## config.mk

```make
export PLATFORM = ihp-sg13g2
export DESIGN_NAME = frame_buffer_arbiter_flat
export DESIGN_NICKNAME = d
export VERILOG_FILES = /design/src/rtl/frame_buffer_arbiter_if.sv /design/src/rtl/frame_buffer_arbiter.sv /design/src/flat_wrapper.sv
export SDC_FILE = /design/constraint.sdc
export NUM_CORES = 1
export LEC_CHECK = 0
export ABC_AREA = 1
export BUFFER_PORTS_ARGS = -buffer_cell sg13g2_buf_2
export CORE_UTILIZATION = 40
export CTS_BUF_LIST = sg13g2_buf_16
export DETAILED_ROUTE_END_ITERATION = 12
export PLACE_DENSITY = 0.79
export SKIP_LAST_GASP = 1
export SLEW_MARGIN = 20
export SYNTH_ARGS = -nofsm -noshare
export SYNTH_HDL_FRONTEND = slang
export SYNTH_SLANG_ARGS = --single-unit
```

## constraint.sdc

```tcl
create_clock -name i_clk -period 0.86 [get_ports i_clk]
set_input_delay 0.086 -clock i_clk [delete_from_list [all_inputs] [get_ports i_clk]]
set_output_delay 0.086 -clock i_clk [all_outputs]
set_load 0.1 [all_outputs]
```

## src/rtl/frame_buffer_arbiter_if.sv

```systemverilog
// Display-read, host-write and bank-swap handshakes of frame_buffer_arbiter.
// slave = arbiter side, master = scan engine / host side.
interface frame_buffer_arbiter_if #(
  parameter int ADDR_WIDTH  = 11,
  parameter int PIXEL_WIDTH = 24
);
  logic                     i_rd_req;
  logic [ADDR_WIDTH-1:0]    i_rd_addr;
  logic                     o_rd_ready;
  logic                     o_rd_valid;
  logic [PIXEL_WIDTH-1:0]   o_rd_data0;
  logic [PIXEL_WIDTH-1:0]   o_rd_data1;
  logic                     i_frame_end;
  logic                     i_wr_valid;
  logic [ADDR_WIDTH-1:0]    i_wr_addr;
  logic [1:0]               i_wr_sel;
  logic [2*PIXEL_WIDTH-1:0] i_wr_data;
  logic                     o_wr_ready;
  logic                     i_swap_req;
  logic                     o_swap_done;
  logic                     o_front_bank;

  modport slave (
    input  i_rd_req, i_rd_addr, i_frame_end,
    input  i_wr_valid, i_wr_addr, i_wr_sel, i_wr_data, i_swap_req,
    output o_rd_ready, o_rd_valid, o_rd_data0, o_rd_data1,
    output o_wr_ready, o_swap_done, o_front_bank
  );

  modport master (
    output i_rd_req, i_rd_addr, i_frame_end,
    output i_wr_valid, i_wr_addr, i_wr_sel, i_wr_data, i_swap_req,
    input  o_rd_ready, o_rd_valid, o_rd_data0, o_rd_data1,
    input  o_wr_ready, o_swap_done, o_front_bank
  );
endinterface

```

## src/rtl/frame_buffer_arbiter.sv

```systemverilog
// Double-buffered single-port pixel RAM arbiter: display reads the front bank, host writes
// the back bank, swaps only at frame end. Optional stats: FRAME_BUFFER_ARBITER_STATS_EN.
module frame_buffer_arbiter #(
  parameter int ADDR_WIDTH  = 11,
  parameter int PIXEL_WIDTH = 24,
  parameter int MAX_WAIT    = 15
) (
  input  logic                     i_clk,
  input  logic                     i_reset,
  frame_buffer_arbiter_if.slave    bus,
  output logic                     o_ram_en,
  output logic [1:0]               o_ram_we,
  output logic [ADDR_WIDTH:0]      o_ram_addr,
  output logic [2*PIXEL_WIDTH-1:0] o_ram_wdata,
  input  logic [2*PIXEL_WIDTH-1:0] i_ram_rdata
`ifdef FRAME_BUFFER_ARBITER_STATS_EN
  ,
  output logic [7:0]               o_stall_max,
  output logic [15:0]              o_swap_count
`endif
);

  localparam int         DATA_WIDTH = 2 * PIXEL_WIDTH;
  localparam logic [7:0] MAX_WAIT_C = 8'(MAX_WAIT);

  localparam logic [1:0] ST_IDLE    = 2'd0;
  localparam logic [1:0] ST_PENDING = 2'd1;
  localparam logic [1:0] ST_SWAP    = 2'd2;

  logic                  r_hold_valid;
  logic [ADDR_WIDTH-1:0] r_hold_addr;
  logic [1:0]            r_hold_sel;
  logic [DATA_WIDTH-1:0] r_hold_data;
  logic [7:0]            r_wait_cnt;
  logic [1:0]            r_swap_state;
  logic                  r_front_bank;
  logic                  r_rd_valid;

  logic w_wr_accept;
  logic w_wait_ok;
  logic w_rd_grant;
  logic w_wr_grant;
  logic w_swap_ok;

  assign w_wr_accept = bus.i_wr_valid & ~r_hold_valid;
  assign w_wait_ok   = (r_wait_cnt < MAX_WAIT_C);

  // Grants are masked during reset so a held write can never reach the RAM.
  assign w_rd_grant = ~i_reset & bus.i_rd_req & (~r_hold_valid | w_wait_ok);
  assign w_wr_grant = ~i_reset & r_hold_valid & ~w_rd_grant;

  assign w_swap_ok = bus.i_frame_end & ~r_hold_valid & ~bus.i_wr_valid;

  assign bus.o_rd_ready   = w_rd_grant;
  assign bus.o_wr_ready   = ~r_hold_valid;
  assign bus.o_rd_valid   = r_rd_valid;
  assign bus.o_rd_data0   = i_ram_rdata[DATA_WIDTH-1:PIXEL_WIDTH];
  assign bus.o_rd_data1   = i_ram_rdata[PIXEL_WIDTH-1:0];
  assign bus.o_swap_done  = (r_swap_state == ST_SWAP);
  assign bus.o_front_bank = r_front_bank;

  // A held write with sel == 0 still takes its grant slot but leaves the RAM idle.
  always_comb begin
    // NOTE: every output gets a default first so no path through this block infers a latch.
    o_ram_en    = 1'b0;
    o_ram_we    = 2'b00;
    o_ram_addr  = {r_front_bank, bus.i_rd_addr};
    o_ram_wdata = r_hold_data;
    if (w_rd_grant) begin
      o_ram_en = 1'b1;
    end else if (w_wr_grant) begin
      o_ram_en   = |r_hold_sel;
      o_ram_we   = r_hold_sel;
      o_ram_addr = {~r_front_bank, r_hold_addr};
    end
  end

  always_ff @(posedge i_clk) begin
    // NOTE: non-blocking assignments keep every register sampling pre-edge values.
    if (i_reset) begin
      r_hold_valid <= 1'b0;
    end else if (w_wr_accept) begin
      r_hold_valid <= 1'b1;
    end else if (w_wr_grant) begin
      r_hold_valid <= 1'b0;
    end
  end

  // NOTE: holding-register payload is not reset; it is only observed while r_hold_valid is set.
  always_ff @(posedge i_clk) begin
    if (w_wr_accept) begin
      r_hold_addr <= bus.i_wr_addr;
      r_hold_sel  <= bus.i_wr_sel;
      r_hold_data <= bus.i_wr_data;
    end
  end

  // Counts refusals of the held write; w_wait_ok makes it saturate at MAX_WAIT.
  always_ff @(posedge i_clk) begin
    if (i_reset) begin
      r_wait_cnt <= 8'd0;
    end else if (w_wr_grant) begin
      r_wait_cnt <= 8'd0;
    end else if (r_hold_valid && w_rd_grant && w_wait_ok) begin
      r_wait_cnt <= r_wait_cnt + 8'd1;
    end
  end

  always_ff @(posedge i_clk) begin
    if (i_reset) begin
      r_rd_valid <= 1'b0;
    end else begin
      r_rd_valid <= w_rd_grant;
    end
  end

  // The bank flips on the edge that ends the SWAP cycle, so reads in that cycle use the old bank.
  always_ff @(posedge i_clk) begin
    if (i_reset) begin
      r_swap_state <= ST_IDLE;
      r_front_bank <= 1'b0;
    end else begin
      case (r_swap_state)
        ST_IDLE: begin
          if (bus.i_swap_req) begin
            r_swap_state <= ST_PENDING;
          end
        end
        ST_PENDING: begin
          if (w_swap_ok) begin
            r_swap_state <= ST_SWAP;
          end
        end
        ST_SWAP: begin
          r_swap_state <= ST_IDLE;
          r_front_bank <= ~r_front_bank;
        end
        default: begin
          r_swap_state <= ST_IDLE;
        end
      endcase
    end
  end

`ifdef FRAME_BUFFER_ARBITER_STATS_EN
  logic [7:0]  r_stall_max;
  logic [15:0] r_swap_count;

  always_ff @(posedge i_clk) begin
    if (i_reset) begin
      r_stall_max  <= 8'd0;
      r_swap_count <= 16'd0;
    end else begin
      if (r_wait_cnt > r_stall_max) begin
        r_stall_max <= r_wait_cnt;
      end
      if (r_swap_state == ST_SWAP) begin
        r_swap_count <= r_swap_count + 16'd1;
      end
    end
  end

  assign o_stall_max  = r_stall_max;
  assign o_swap_count = r_swap_count;
`endif

endmodule
```

## src/flat_wrapper.sv

```systemverilog
// flat-port wrapper written by rule: the top's interface ports become plain ports
module frame_buffer_arbiter_flat 
#(
  parameter int ADDR_WIDTH  = 11,
  parameter int PIXEL_WIDTH = 24,
  parameter int MAX_WAIT    = 15
)
  (i_clk, i_reset, o_ram_en, o_ram_we, o_ram_addr, o_ram_wdata, i_ram_rdata, bus_i_rd_req, bus_i_rd_addr, bus_i_frame_end, bus_i_wr_valid, bus_i_wr_addr, bus_i_wr_sel, bus_i_wr_data, bus_i_swap_req, bus_o_rd_ready, bus_o_rd_valid, bus_o_rd_data0, bus_o_rd_data1, bus_o_wr_ready, bus_o_swap_done, bus_o_front_bank);
  frame_buffer_arbiter_if #(.ADDR_WIDTH(ADDR_WIDTH), .PIXEL_WIDTH(PIXEL_WIDTH)) bus_i ();
  input  logic i_clk;
  input  logic i_reset;
  output logic o_ram_en;
  output logic [1:0] o_ram_we;
  output logic [ADDR_WIDTH:0] o_ram_addr;
  output logic [2*PIXEL_WIDTH-1:0] o_ram_wdata;
  input  logic [2*PIXEL_WIDTH-1:0] i_ram_rdata;
  input wire logic [$bits(bus_i.i_rd_req)-1:0] bus_i_rd_req;
  input wire logic [$bits(bus_i.i_rd_addr)-1:0] bus_i_rd_addr;
  input wire logic [$bits(bus_i.i_frame_end)-1:0] bus_i_frame_end;
  input wire logic [$bits(bus_i.i_wr_valid)-1:0] bus_i_wr_valid;
  input wire logic [$bits(bus_i.i_wr_addr)-1:0] bus_i_wr_addr;
  input wire logic [$bits(bus_i.i_wr_sel)-1:0] bus_i_wr_sel;
  input wire logic [$bits(bus_i.i_wr_data)-1:0] bus_i_wr_data;
  input wire logic [$bits(bus_i.i_swap_req)-1:0] bus_i_swap_req;
  output wire logic [$bits(bus_i.o_rd_ready)-1:0] bus_o_rd_ready;
  output wire logic [$bits(bus_i.o_rd_valid)-1:0] bus_o_rd_valid;
  output wire logic [$bits(bus_i.o_rd_data0)-1:0] bus_o_rd_data0;
  output wire logic [$bits(bus_i.o_rd_data1)-1:0] bus_o_rd_data1;
  output wire logic [$bits(bus_i.o_wr_ready)-1:0] bus_o_wr_ready;
  output wire logic [$bits(bus_i.o_swap_done)-1:0] bus_o_swap_done;
  output wire logic [$bits(bus_i.o_front_bank)-1:0] bus_o_front_bank;
  assign bus_i.i_rd_req = bus_i_rd_req;
  assign bus_i.i_rd_addr = bus_i_rd_addr;
  assign bus_i.i_frame_end = bus_i_frame_end;
  assign bus_i.i_wr_valid = bus_i_wr_valid;
  assign bus_i.i_wr_addr = bus_i_wr_addr;
  assign bus_i.i_wr_sel = bus_i_wr_sel;
  assign bus_i.i_wr_data = bus_i_wr_data;
  assign bus_i.i_swap_req = bus_i_swap_req;
  assign bus_o_rd_ready = bus_i.o_rd_ready;
  assign bus_o_rd_valid = bus_i.o_rd_valid;
  assign bus_o_rd_data0 = bus_i.o_rd_data0;
  assign bus_o_rd_data1 = bus_i.o_rd_data1;
  assign bus_o_wr_ready = bus_i.o_wr_ready;
  assign bus_o_swap_done = bus_i.o_swap_done;
  assign bus_o_front_bank = bus_i.o_front_bank;
  frame_buffer_arbiter #(.ADDR_WIDTH(ADDR_WIDTH), .PIXEL_WIDTH(PIXEL_WIDTH), .MAX_WAIT(MAX_WAIT)) u_core (.i_clk(i_clk), .i_reset(i_reset), .bus(bus_i), .o_ram_en(o_ram_en), .o_ram_we(o_ram_we), .o_ram_addr(o_ram_addr), .o_ram_wdata(o_ram_wdata), .i_ram_rdata(i_ram_rdata));
endmodule
```

# --- Word level (Yosys, flattened, before mapping) ---
# Cells that the tools add are included.
op_classes:
  n_addsub: 1
  n_mul: 0
  div_mod_pow: 0
  order_cmp: 1
  eq_ne: 4
  shifts: 0
  n_mux: 11
  bitwise: 13
  n_reduce_logical: 7
ops:
  columns: ["cell", "count"]
  rows:
  - ["12-bit 2-to-1 mux", 2]
  - ["8-bit by 1-bit adder with 8-bit output (second input constant)", 1]
  - ["8-bit by 4-bit < comparator with 1-bit output (second input constant)", 1]
  - ["2-bit 2-to-1 mux", 4]
  - ["1-bit bitwise AND", 7]
  - ["1-bit NOT", 5]
  - ["1-bit 2-to-1 mux", 4]
  - ["2-bit one-hot mux with 2 select lines", 1]
  - ["2-bit OR reduction", 2]
  - ["2-bit by 1-bit == test with 1-bit output (second input constant)", 1]
  - ["2-bit == test (second input constant)", 1]
  - ["1-bit logical AND", 2]
  - ["2-bit zero test", 1]
  - ["2-bit by 1-bit inequality test with 1-bit output (second input constant)", 1]
  - ["2-bit inequality test (second input constant)", 1]
  - ["2-bit AND reduction", 1]
  - ["2-bit nonzero test", 1]
  - ["1-bit OR", 1]
totals:
  register_bits: 74
  latchBits: 0
  ramBits: 0
  romBits: 0
  input_bits: 126
  out_inout_bits: 116
  wordCells: 45
  memories: 0

# --- Longest topological paths before layout ---
# Gate-level depths: netlist of the first run.
depth:
  ltp_word: 7
  depth_mapped: 10

# --- Least setup slack after synthesis of the first run ---
# No wires, ideal clock.
synth_timing:
  path_kind: "register to output"
  startpoint: "register u_core.r_hold_valid"
  endpoint: "output o_ram_addr[10]"
  arrival_ns: 1.546
  required_ns: 0.774
  slack_ns: -0.772
  stages_incl_launch_ff: 6
  n_path_buf: 1
  cell_sequence: "dfrbpq_1 inv_2 nor2_1 nand2_2 buf_8 o21ai_1"
synth_via:
  elab_chain_cells: 7
  elab_cells_between_ends: 8
  cone_classes: "mux (2); bitwise (6)"
synth_rtl:
  columns: ["item", "line", "rtl"]
  rows:
  - ["start: declaration", "frame_buffer_arbiter.sv:30", "logic r_hold_valid;"]
  - ["start signal: assignment", "frame_buffer_arbiter.sv:81", "r_hold_valid <= 1'b0;"]
  - ["start signal: assignment", "frame_buffer_arbiter.sv:83", "r_hold_valid <= 1'b1;"]
  - ["start signal: assignment", "frame_buffer_arbiter.sv:85", "r_hold_valid <= 1'b0;"]
  - ["1-bit NOT (*)", null, null]
  - ["net bus_o_wr_ready", "flat_wrapper.sv:29", "output wire logic [$bits(bus_i.o_wr_ready)-1:0] bus_o_wr_ready;"]
  - ["1-bit OR (*)", "frame_buffer_arbiter.sv:49", "assign w_rd_grant = ~i_reset & bus.i_rd_req & (~r_hold_valid | w_wait_ok);"]
  - ["1-bit bitwise AND (*)", "frame_buffer_arbiter.sv:49", null]
  - ["1-bit NOT", "frame_buffer_arbiter.sv:50", "assign w_wr_grant = ~i_reset & r_hold_valid & ~w_rd_grant;"]
  - ["1-bit bitwise AND", "frame_buffer_arbiter.sv:50", null]
  - ["12-bit 2-to-1 mux", "frame_buffer_arbiter.sv:71", "end else if (w_wr_grant) begin"]
  - ["12-bit 2-to-1 mux (*)", "frame_buffer_arbiter.sv:69", "if (w_rd_grant) begin"]
  - ["end: declaration", "flat_wrapper.sv:14", "output logic [ADDR_WIDTH:0] o_ram_addr;"]
# The timed path passes the listed nets; every way through them passes the cells marked *.

# --- Final worst setup path of the first run ---
layout_timing:
  startpoint: "register u_core.r_wait_cnt[1]"
  endpoint: "output o_ram_addr[10]"
layout_via:
  elab_chain_cells: 7
layout_rtl:
  columns: ["item", "line", "rtl"]
  rows:
  - ["start: declaration", "frame_buffer_arbiter.sv:34", "logic [7:0] r_wait_cnt;"]
  - ["start signal: assignment", "frame_buffer_arbiter.sv:105", "r_wait_cnt <= r_wait_cnt + 8'd1;"]
  - ["8-bit by 4-bit < comparator with 1-bit output (*)", "frame_buffer_arbiter.sv:46", "assign w_wait_ok = (r_wait_cnt < MAX_WAIT_C);"]
  - ["1-bit OR (*)", "frame_buffer_arbiter.sv:49", null]
  - ["1-bit bitwise AND (*)", "frame_buffer_arbiter.sv:49", null]
  - ["1-bit NOT", "frame_buffer_arbiter.sv:50", null]
  - ["1-bit bitwise AND", "frame_buffer_arbiter.sv:50", null]
  - ["12-bit 2-to-1 mux", "frame_buffer_arbiter.sv:71", null]
  - ["12-bit 2-to-1 mux (*)", "frame_buffer_arbiter.sv:69", null]
# Mark *: on every way between the ends. The rest lies on a longest branch, timed or not.

==> out/qor.yml, run 1 <==
grt:
  grt_pass1_vias: 2949
  overflow: 0
  grt_start_max_net_pins: 17
  grt_antenna_before_repair: 0
  track_usage_pct: 7.51
  grt_pass1_wl_mm: 20.4
timing:
  period_share_pct: 162
  slew_headroom_pct: 91.0
  hold_viol: 0
  fin_ws_ns: -0.533
  skew_ns: 0.00530
  clock.fmax_mhz: 718
  tns_ns: -10.87
  setup_viol: 75
  drv_slew: 0
  period_needed_ns: 1.39
  tightest_slew_ns: 0.226
  grt_setup_unrepaired: "yes"
  drv_fanout: 1
detailed_routing:
  routedWlPerCell_um: 25.2
  dr.pass1.iters: 4
  via_per_inst: 4.86
  drc: 0
  drt_iter0_drc: 144
  wl_mm: 14.2
  vias: 2739
  ant_nets: 0
clock_network:
  clk_latency_ns: 0.21
  cts-buffers-inserted: 17
  cts_tree: "built"
  clockBufferDepth: 2
  clk_pin_slew_ns: 0.02
  cts_max_level: 4
  cts_sinks: 74
  root_buffer: "buf_16"
pwr:
  power_frac_comb_pct: 22.6
  p_int_uw: 8950
  seqPwrFrac_pct: 43.4
  switching_share_pct: 26.0
  cellPowerDensity_nw_per_um2: 1210
  clkPwrFrac_pct: 33.9
  peakVddDrop_mv: 35.5
  leakage_uw: 0.375
  power_uw: 12100
  p_sw_uw: 3150
setup_path:
  endpoint_kind: "output port"
  cp-start-kind: "register"
  required_ns: 0.77
  arrival_ns: 1.31
  critPathMaxFanout: 6
  cp-startpoint: "u_core.r_wait_cnt[1]"
  reg2reg_from: "u_core.r_wait_cnt[7]"
  worstSetupPathType: "reg2out"
finish:
  syn_to_final_growth_pct: 68.2
  antenna-diode-count: 0
  drive_above_1_share_pct: 43.6
  final_cell_mix: "buf_2 (143), tiehi (74), dfrbpq_1 (67)"
  layout.cells.most_common: "buf_2"
  nFillCells: 613
  final_cells: 564
  nNetsFinal: 677
floorplanning:
  fp.coreArea_um2: 14300
  die_w_um: 157
  ios: 242
  die_y_um: 157
  start_util_pct: 41.8
  die_area_um2: 24700
  tap_cells: 0
  fp-row-count: 31
worst_hold_path:
  min-delay-start: "bus_i_wr_addr[3]"
  hp-class: "in2reg"
yosys:
  ys_warn_count: 1
  ys_seq_area_share_pct: 60.7
  syn_avg_cell_area_um2: 19.8
  syn_inst: 302
  synth_cell_types: 21
  syn_area_um2: 5970
  ys_ff_latch: 74
outcome:
  status: "complete, but fails checks"
  failed_checks: "max-fanout violations, negative setup slack"
flow_run:
  maxCapViolCount: 0
placement:
  hpwl_mm: 10.8
  dp_cells: 518
  gp_congestion: 0.552
  place.port_buffers: 145
-- critical path: stages, from the launching register on --
cell and delay, ns:
dfrbpq_2 0.19, nand2_2 0.06, nor2_2 0.07, nor2b_2 0.04, nand2_2 0.04, nand2_2 0.05, nand2_2 0.04, nand2_2 0.13
buf_8 0.12, o21ai_1 0.20, buf_16 0.15
-- flip-flops by register name, indices dropped and copies added, names as in the netlist --
register	cells
u_core.o_ram_wdata	48
u_core.r_hold_addr	11
u_core.r_wait_cnt	8
u_core.r_hold_sel	2
u_core.r_swap_state	2
u_core.bus.o_front_bank	1
u_core.bus.o_rd_valid	1
u_core.r_hold_valid	1
-- power groups by stage --
stage / clock network [µW] / registers (µW) / logic (µW)
global placement: 0 / 5270 / 2540
global route: 4320 / 5300 / 2850
finish: 4110 / 5260 / 2740
floorplan: 0 / 6410 / 1070
detailed placement: 0 / 5290 / 2570
CTS: 4180 / 5260 / 2690
-- cell usage after synthesis --
cell,number,share of area [%]
nand3_1,7,1.1
nor2_2,3,0.55
nand2_1,17,2.1
inv_1,24,2.2
a21oi_1,16,2.4
buf_8,2,0.79
mux2_1,50,15
nand4_1,1,0.18
buf_1,50,6.1
inv_2,2,0.24
nor2b_1,5,0.76
buf_2,6,0.91
tiehi,1,0.12
nor4_1,2,0.36
nor3_1,3,0.46
xnor2_1,4,0.97
dfrbpq_1,74,61
nand2_2,5,0.91
o21ai_1,11,1.7
nor2_1,18,2.2
and2_1,1,0.15
-- timing repair --
item | 4_1_cts | 5_1_grt
hold buffers | 0 | 0
endpoints found under the setup margin | 88 | 88
pin swaps | 6 | 12
resized for setup | 33 | 31
setup buffers | 13 | 8
-- area by class of cell --
| type | count | area (µm²) | share of cell area, % |
|---|---|---|---|
| Multi-Input combinational cell | 143 | 1830 | 18.2 |
| Clock inverter | 15 | 81.6 | 0.813 |
| Sequential cell | 74 | 3640 | 36.2 |
| Tie cell | 74 | 537 | 5.35 |
| Timing Repair Buffer | 215 | 3010 | 30.0 |
| Inverter | 26 | 174 | 1.73 |
| Clock buffer | 17 | 771 | 7.68 |
-- stage by stage --
stage	cell area (µm²)	hold WS [ns]	util (%)	setup WS [ns]
floorplan	6620	0.139	-	-0.660
global placement	8580	0.172	60.1	-0.248
detailed placement	8580	0.172	60.1	-0.276
CTS	9840	0.0343	68.9	-0.495
global route	10000	0.0428	70.3	-0.603
finish	10000	0.0550	70.3	-0.533
-- metal layers --
layer / vias up / GRT usage [%] / wire (µm)
Metal4: 0 / 0.386 / 313
Metal5: - / 0 / 0
Metal2: 1233 / 20.9 / 8590
Metal1: 1438 / - / -
Metal3: 68 / 10.0 / 5330
-- worst paths after layout --
check                                              end  slack, ns  depth (start not counted)
worst max-delay path                    o_ram_addr[10]      -0.53                         10
worst min-delay path             u_core.r_hold_addr[3]       0.05                          3
worst max register to register    u_core.r_wait_cnt[2]      -0.45                         14
worst min register to register  u_core.r_swap_state[1]       0.27                          1
-- cells by family after synthesis --
| family | Yosys count | synth area share [%] |
|---|---|---|
| compound gates | 27 | 4.10 |
| simple gates | 62 | 8.69 |
| xor+xnor | 4 | 0.972 |
| buf+inv | 84 | 10.2 |
| other cells | 1 | 0.122 |
| flops | 74 | 60.7 |
| mux | 50 | 15.2 |
(Power assumes the default switching activity.)
==> inputs of run 2 (changes only) <==
--- a/config.mk
+++ b/config.mk
@@ -7,6 +7,8 @@
 export LEC_CHECK = 0
 export ABC_AREA = 1
 export BUFFER_PORTS_ARGS = -buffer_cell sg13g2_buf_2
+export CORE_ASPECT_RATIO = 2
+export CORE_MARGIN = 22
 export CORE_UTILIZATION = 40
 export CTS_BUF_LIST = sg13g2_buf_16
 export DETAILED_ROUTE_END_ITERATION = 12
==> constraint.sdc (replaced) <==
create_clock -name i_clk -period 1.12 [get_ports i_clk]
set_input_delay 0.112 -clock i_clk [delete_from_list [all_inputs] [get_ports i_clk]]
set_output_delay 0.112 -clock i_clk [all_outputs]
set_load 0.1 [all_outputs]
==> run 2 against run 1 <==
  * Highest routed layer unchanged
  * Largest power group unchanged
  * Critical path type unchanged
  * First-iteration DRC count shrank 27%
  * Non-clock buffer count fell by 18
  * Register-to-register slack better by 0.47 ns
  * The flow still finishes with violations (max-fanout violations, negative setup slack)
  * Sequential share of layout area rose by 3.1 points
  * Via count down 2.9%
==> out/qor.yml, run 2 (synthesized netlist as in run 1, its figures left out) <==
timing:
  period_needed_ns: 1.43
  fin_ws_ns: -0.306  # +0.227 ns
  setup_viol: 16  # -79%
  skew_ns: 0.00636  # +0.00106 ns
  grt_setup_unrepaired: "yes"
  clock.fmax_mhz: 701
  tns_ns: -3.90  # +6.97 ns
  tightest_slew_ns: 0.229  # +0.00281 ns
  period_share_pct: 127
  drv_fanout: 1  # unchanged
  drv_slew: 0  # unchanged
  slew_headroom_pct: 90.9  # -0.11 points
  whs_ns: 0.0806  # +0.0256 ns
  hold_viol: 0  # unchanged
finish:
  multi_input_area_um2: 1780  # -2.8%
  syn_to_final_growth_pct: 54.8
  nNetsFinal: 659  # -2.7%
  drive_above_1_share_pct: 38.5  # -5.1 points
  seqCellArea_um2: 3640  # about the same
  nFillCells: 713  # +16%
  largest_register_ffs: 48  # unchanged
  antenna-diode-count: 0  # unchanged
  final_cell_mix: "buf_2 (146), tiehi (74), dfrbpq_1 (68)"
  layout.cells.most_common: "buf_2"
clock_network:
  cts-buffers-inserted: 17  # unchanged
  clk_pin_slew_ns: 0.02  # about the same
  clk_latency_ns: 0.21  # about the same
  clockBufferDepth: 2  # unchanged
  root_buffer: "buf_16"
  cts_max_level: 4  # unchanged
  cts_tree: "built"
  cts_sinks: 74  # unchanged
detailed_routing:
  via_per_inst: 4.88  # +0.50%
  vias: 2660  # -2.9%
  routedWlPerCell_um: 26.9  # +6.7%
  drc: 0  # unchanged
  dr.pass1.iters: 4  # unchanged
  ant_nets: 0  # unchanged
  drt_iter0_drc: 105  # -27%
  wl_mm: 14.7  # +3.1%
setup_path:
  cp-start-kind: "register"
  critPathMaxFanout: 8  # +2
  crit_top_cell: "nand2_2"
  endpoint_kind: "output port"
  cp_slowest_cell: "o21ai_1"
  worstSetupPathType: "reg2out"
  rrSetupSlack_ns: 0.02  # +0.47 ns
  worst-path-buf-inv: 2  # unchanged
  max_stage_delay_ns: 0.20  # about the same
  critical-path-top-delay-family: "simple AND/OR/NAND/NOR gates"
  arrival_ns: 1.31  # about the same
  crit_chain: "nand2_2, nor2_2, nor2b_2, nand2_2, nand2_2, nand2_2, nand2_2, buf_8, o21ai_1, buf_16"
  required_ns: 1.01  # +0.24 ns
floorplanning:
  fp.coreArea_um2: 14600  # +2.3%
  die_y_um: 217  # +38%
  fp-row-count: 45  # +45%
  die_area_um2: 28300  # +14%
  start_util_pct: 40.9  # -0.94 points
  ios: 242  # unchanged
  tap_cells: 0  # unchanged
  die_w_um: 130  # -17%
pwr:
  peakVddDrop_mv: 17.9  # -50%
  power_uw: 9100  # -25%
  leakage_uw: 0.421  # +12%
  cellPowerDensity_nw_per_um2: 985  # -18%
flow_run:
  maxCapViolCount: 0  # unchanged
grt:
  grtUsagemetal4_pct: 0.752  # +0.37 points
  grt_pass1_wl_mm: 21.3  # +4.3%
  grt_pass1_vias: 2786  # -5.5%
  grt_util_metal3_pct: 10.0  # +0.018 points
  metal2_usage_pct: 19.1  # -1.8 points
  grt.busiest_layer: "Metal2"
  grt_start_max_net_pins: 17  # unchanged
  overflow: 0  # unchanged
  track_usage_pct: 7.17  # -0.34 points
  grt_antenna_before_repair: 0  # unchanged
worst_hold_path:
  hp-class: "in2reg"
placement:
  hpwl_mm: 11.8  # +8.9%
  gp_congestion: 0.616  # +12%
  place.port_buffers: 145  # unchanged
outcome:
  status: "complete, but fails checks"
  failed_checks: "max-fanout violations, negative setup slack"
run 2: cell type report:
cell class	count	area share [%]
repair buffers	197	24.7
multi-input cells	143	19.3
tie cells	74	5.81
clock inverters	14	0.824
clock buffers	17	8.34
flip-flops and latches	74	39.3
inverters	26	1.77
run 2: per-layer routing:
metal | vias to the layer above | routed length, µm
Metal1 | 1400 | -
Metal2 | 1187 | 8260
Metal3 | 73 | 5870
Metal4 | 0 | 533
Metal5 | - | 0
run 2: stage by stage:
| stage | instances | setup WS [ns] | instance area [µm²] | util, % |
|---|---|---|---|---|
| floorplan | 375 | -0.426 | 6520 | - |
| global placement | 500 | -0.0177 | 8180 | 56.0 |
| detailed placement | 500 | -0.0672 | 8180 | 56.0 |
| CTS | 549 | -0.296 | 9220 | 63.1 |
| global route | 545 | -0.419 | 9250 | 63.3 |
| finish | 545 | -0.306 | 9250 | 63.3 |
run 2: final timing paths:
path	startpoint	to	depth (start not counted)
max reg2reg	u_core.r_wait_cnt[0]	u_core.r_wait_cnt[4]	11
min reg2reg	u_core.r_swap_state[1]	u_core.r_swap_state[1]	1
max	u_core.r_wait_cnt[0]	o_ram_addr[7]	10
min	bus_i_wr_addr[0]	u_core.r_hold_addr[0]	3
run 2: report_power, final:
part	internal, µW	switching (µW)
combinational	569	1360
sequential	3930	106
clock	2220	909
run 2: tightest hold or removal path, cell delays in order:
cell and delay [ns]:
buf_2 0.06, nor2_1 0.06, a21oi_1 0.03
run 2: repair_timing:
action / CTS / global route
setup buffers: 19 / 8
hold endpoints to repair: 0 / 0
hold buffers: 0 / 0
pin swaps: 4 / 13
gates resized for setup: 7 / 17
gates cloned: 0 / 0
endpoints found under the setup margin: 16 / 23
==> inputs of run 3 (changes only) <==
--- a/config.mk
+++ b/config.mk
@@ -12,7 +12,7 @@
 export CORE_UTILIZATION = 40
 export CTS_BUF_LIST = sg13g2_buf_16
 export DETAILED_ROUTE_END_ITERATION = 12
-export PLACE_DENSITY = 0.79
+export PLACE_DENSITY = 0.76
 export SKIP_LAST_GASP = 1
 export SLEW_MARGIN = 20
 export SYNTH_ARGS = -nofsm -noshare
==> constraint.sdc (replaced) <==
create_clock -name i_clk -period 1.6 [get_ports i_clk]
set_input_delay 0.16 -clock i_clk [delete_from_list [all_inputs] [get_ports i_clk]]
set_output_delay 0.16 -clock i_clk [all_outputs]
set_load 0.1 [all_outputs]
==> run 3 against run 2 <==
  * The run ends with max-fanout violations unresolved
  * Wire length decreased by 7.7%
  * Clock skew grew 0.0087 ns
  * Worst hold slack gained 0.036 ns
  * Cell area down 8.0%
  * Final cell count decreased by 5.9%
  * Global-route usage down 0.50 points
  * Critical path type unchanged
  * Via count decreased by 8.9%
  * Die area unchanged
  * Combinational power decreased by 35%
  * Non-clock buffer count shrank 32
  * Sequential cell count unchanged
  * Largest power group unchanged
  * Clock-buffer cell count did not move
==> out/qor.yml, run 3 (synthesized netlist as in run 1, its figures left out) <==
timing:
  whs_ns: 0.117  # +0.0364 ns
  grt_setup_unrepaired: "yes"
  period_needed_ns: 1.48
  skew_ns: 0.0150  # +0.00868 ns
  fin_ws_ns: 0.121  # +0.427 ns
  tightest_slew_ns: 0.325  # +0.0962 ns
  slew_headroom_pct: 87.0  # -3.8 points
  clock.fmax_mhz: 676
  period_share_pct: 92.4
  tns_ns: 0  # +3.90 ns
  setup_viol: 0  # -16
  drv_fanout: 1  # unchanged
  drv_slew: 0  # unchanged
  hold_viol: 0  # unchanged
floorplanning:
  die_area_um2: 28300  # unchanged
  tap_cells: 0  # unchanged
  start_util_pct: 40.9  # unchanged
  fp.coreArea_um2: 14600  # unchanged
  fp-row-count: 45  # unchanged
  die_y_um: 217  # unchanged
  die_w_um: 130  # unchanged
  ios: 242  # unchanged
finish:
  layout.cells.most_common: "buf_2"
  seqCellArea_um2: 3630  # -0.15%
  nNetsFinal: 627  # -4.9%
  drive_above_1_share_pct: 34.9  # -3.6 points
  largest_register_ffs: 48  # unchanged
  final_cell_mix: "buf_2 (137), tiehi (74), dfrbpq_1 (71)"
  syn_to_final_growth_pct: 42.4
  multi_input_area_um2: 1730  # -2.7%
  nFillCells: 776  # +8.8%
  antenna-diode-count: 0  # unchanged
  final_util_pct: 58.2  # -5.1 points
clock_network:
  cts-buffers-inserted: 17  # unchanged
  clk_latency_ns: 0.22  # about the same
  cts_sinks: 74  # unchanged
  cts_hold_buf: 0  # unchanged
  clockBufferDepth: 2  # unchanged
  root_buffer: "buf_16"
  cts_tree: "built"
  clk_pin_slew_ns: 0.02  # about the same
  cts_max_level: 4  # unchanged
placement:
  gp_congestion: 0.589  # -4.4%
  place.port_buffers: 145  # unchanged
  hpwl_mm: 11.4  # -3.4%
  post-place-ws_ns: 0.291  # +0.358 ns
pwr:
  p_sw_uw: 1640  # -31%
  seqPwrFrac_pct: 45.1  # +0.7 points
  power_frac_comb_pct: 20.0  # -1.2 points
  peakVddDrop_mv: 7.74  # -57%
  switching_share_pct: 26.1  # about the same
  p_int_uw: 4630  # -31%
  clkPwrFrac_pct: 34.9  # +0.5 points
  leakage_uw: 0.447  # +6.1%
  cellPowerDensity_nw_per_um2: 737  # -25%
setup_path:
  required_ns: 1.44  # +0.43 ns
  max_stage_delay_ns: 0.20  # about the same
  crit_chain: "nand2_2, nor2_2, nor2b_1, nand2_2, nand2_2, nand2_2, nand2_2, buf_1, o21ai_1, buf_4"
  worstSetupPathType: "reg2out"
  critPathMaxFanout: 5  # -3
  cp-start-kind: "register"
  cp_slowest_cell: "dfrbpq_2"
  arrival_ns: 1.32  # about the same
  crit_top_cell: "nand2_2"
  endpoint_kind: "output port"
grt:
  grt_antenna_before_repair: 0  # unchanged
  grt.busiest_layer: "Metal2"
  grtUsagemetal4_pct: 0.556  # -0.20 points
  grt_util_metal3_pct: 8.79  # -1.2 points
  overflow: 0  # unchanged
  grt_pass1_wl_mm: 19.9  # -6.8%
  metal2_usage_pct: 18.6  # -0.47 points
  track_usage_pct: 6.67  # -0.50 points
  grt_start_max_net_pins: 17  # unchanged
  grt_pass1_vias: 2560  # -8.1%
detailed_routing:
  dr.pass1.iters: 4  # unchanged
  drt_iter0_drc: 72  # -31%
  vias: 2424  # -8.9%
  drc: 0  # unchanged
  routedWlPerCell_um: 26.4  # -1.9%
  via_per_inst: 4.73  # -3.2%
  ant_nets: 0  # unchanged
  wl_mm: 13.5  # -7.7%
worst_hold_path:
  hp-class: "in2reg"
outcome:
  failed_checks: "max-fanout violations"
  status: "complete, but fails checks"
flow_run:
  maxCapViolCount: 0  # unchanged
-- run 3: metrics by stage --
step           instances  cell area (µm²)  power (µW)
6_report             513             8500        6270
5_1_grt              513             8500        6460
4_1_cts              512             8400        6300
3_5_place_dp         481             7560        4090
3_3_place_gp         481             7560        4070
2_1_floorplan        375             6520        4010
-- run 3: power groups by stage --
stage / Combinational (µW) / Clock (µW) / Sequential (µW)
2_1_floorplan: 560 / 0 / 3450
3_3_place_gp: 1230 / 0 / 2840
3_5_place_dp: 1240 / 0 / 2850
4_1_cts: 1240 / 2230 / 2830
5_1_grt: 1310 / 2310 / 2850
6_report: 1260 / 2190 / 2830
-- run 3: cell type report --
type / instances / share of cell area [%]
clock inverters: 14 / 0.896
repair buffers: 165 / 18.8
tie cells: 74 / 6.32
multi-input cells: 143 / 20.4
clock buffers: 17 / 9.07
flip-flops and latches: 74 / 42.7
inverters: 26 / 1.84
-- run 3: repair_timing --
item / in CTS / in global routing
gates resized for setup: 0 / 15
setup buffers: 0 / 1
endpoints found under the setup margin: 0 / 10
-- run 3: path summary, 6_finish.rpt --
check / cells after the start / endpoint / start / slack (ns)
setup reg to reg: 7 / u_core.r_hold_addr[4] / u_core.r_hold_valid / 0.47
hold reg to reg: 1 / u_core.r_swap_state[1] / u_core.r_swap_state[1] / 0.26
hold / removal: 3 / u_core.r_hold_addr[10] / bus_i_wr_addr[10] / 0.12
setup / recovery: 10 / o_ram_addr[6] / u_core.r_wait_cnt[0] / 0.12
-- run 3: worst max-delay path, delay by kind of cell (launching register included) --
kind | cells | cell delay (ns)
and+or+nand+nor | 7 | 0.44
buffers and inverters | 2 | 0.34
AOI/OAI and AO/OA | 1 | 0.12
DFF | 1 | 0.20
-- run 3: routing by layer --
metal | routed length (µm) | share of wire, % | up-vias
Metal5 | 0 | 0 | -
Metal4 | 303 | 2.2 | 0
Metal3 | 5070 | 37 | 46
Metal2 | 8160 | 60 | 1039
Metal1 | - | - | 1339
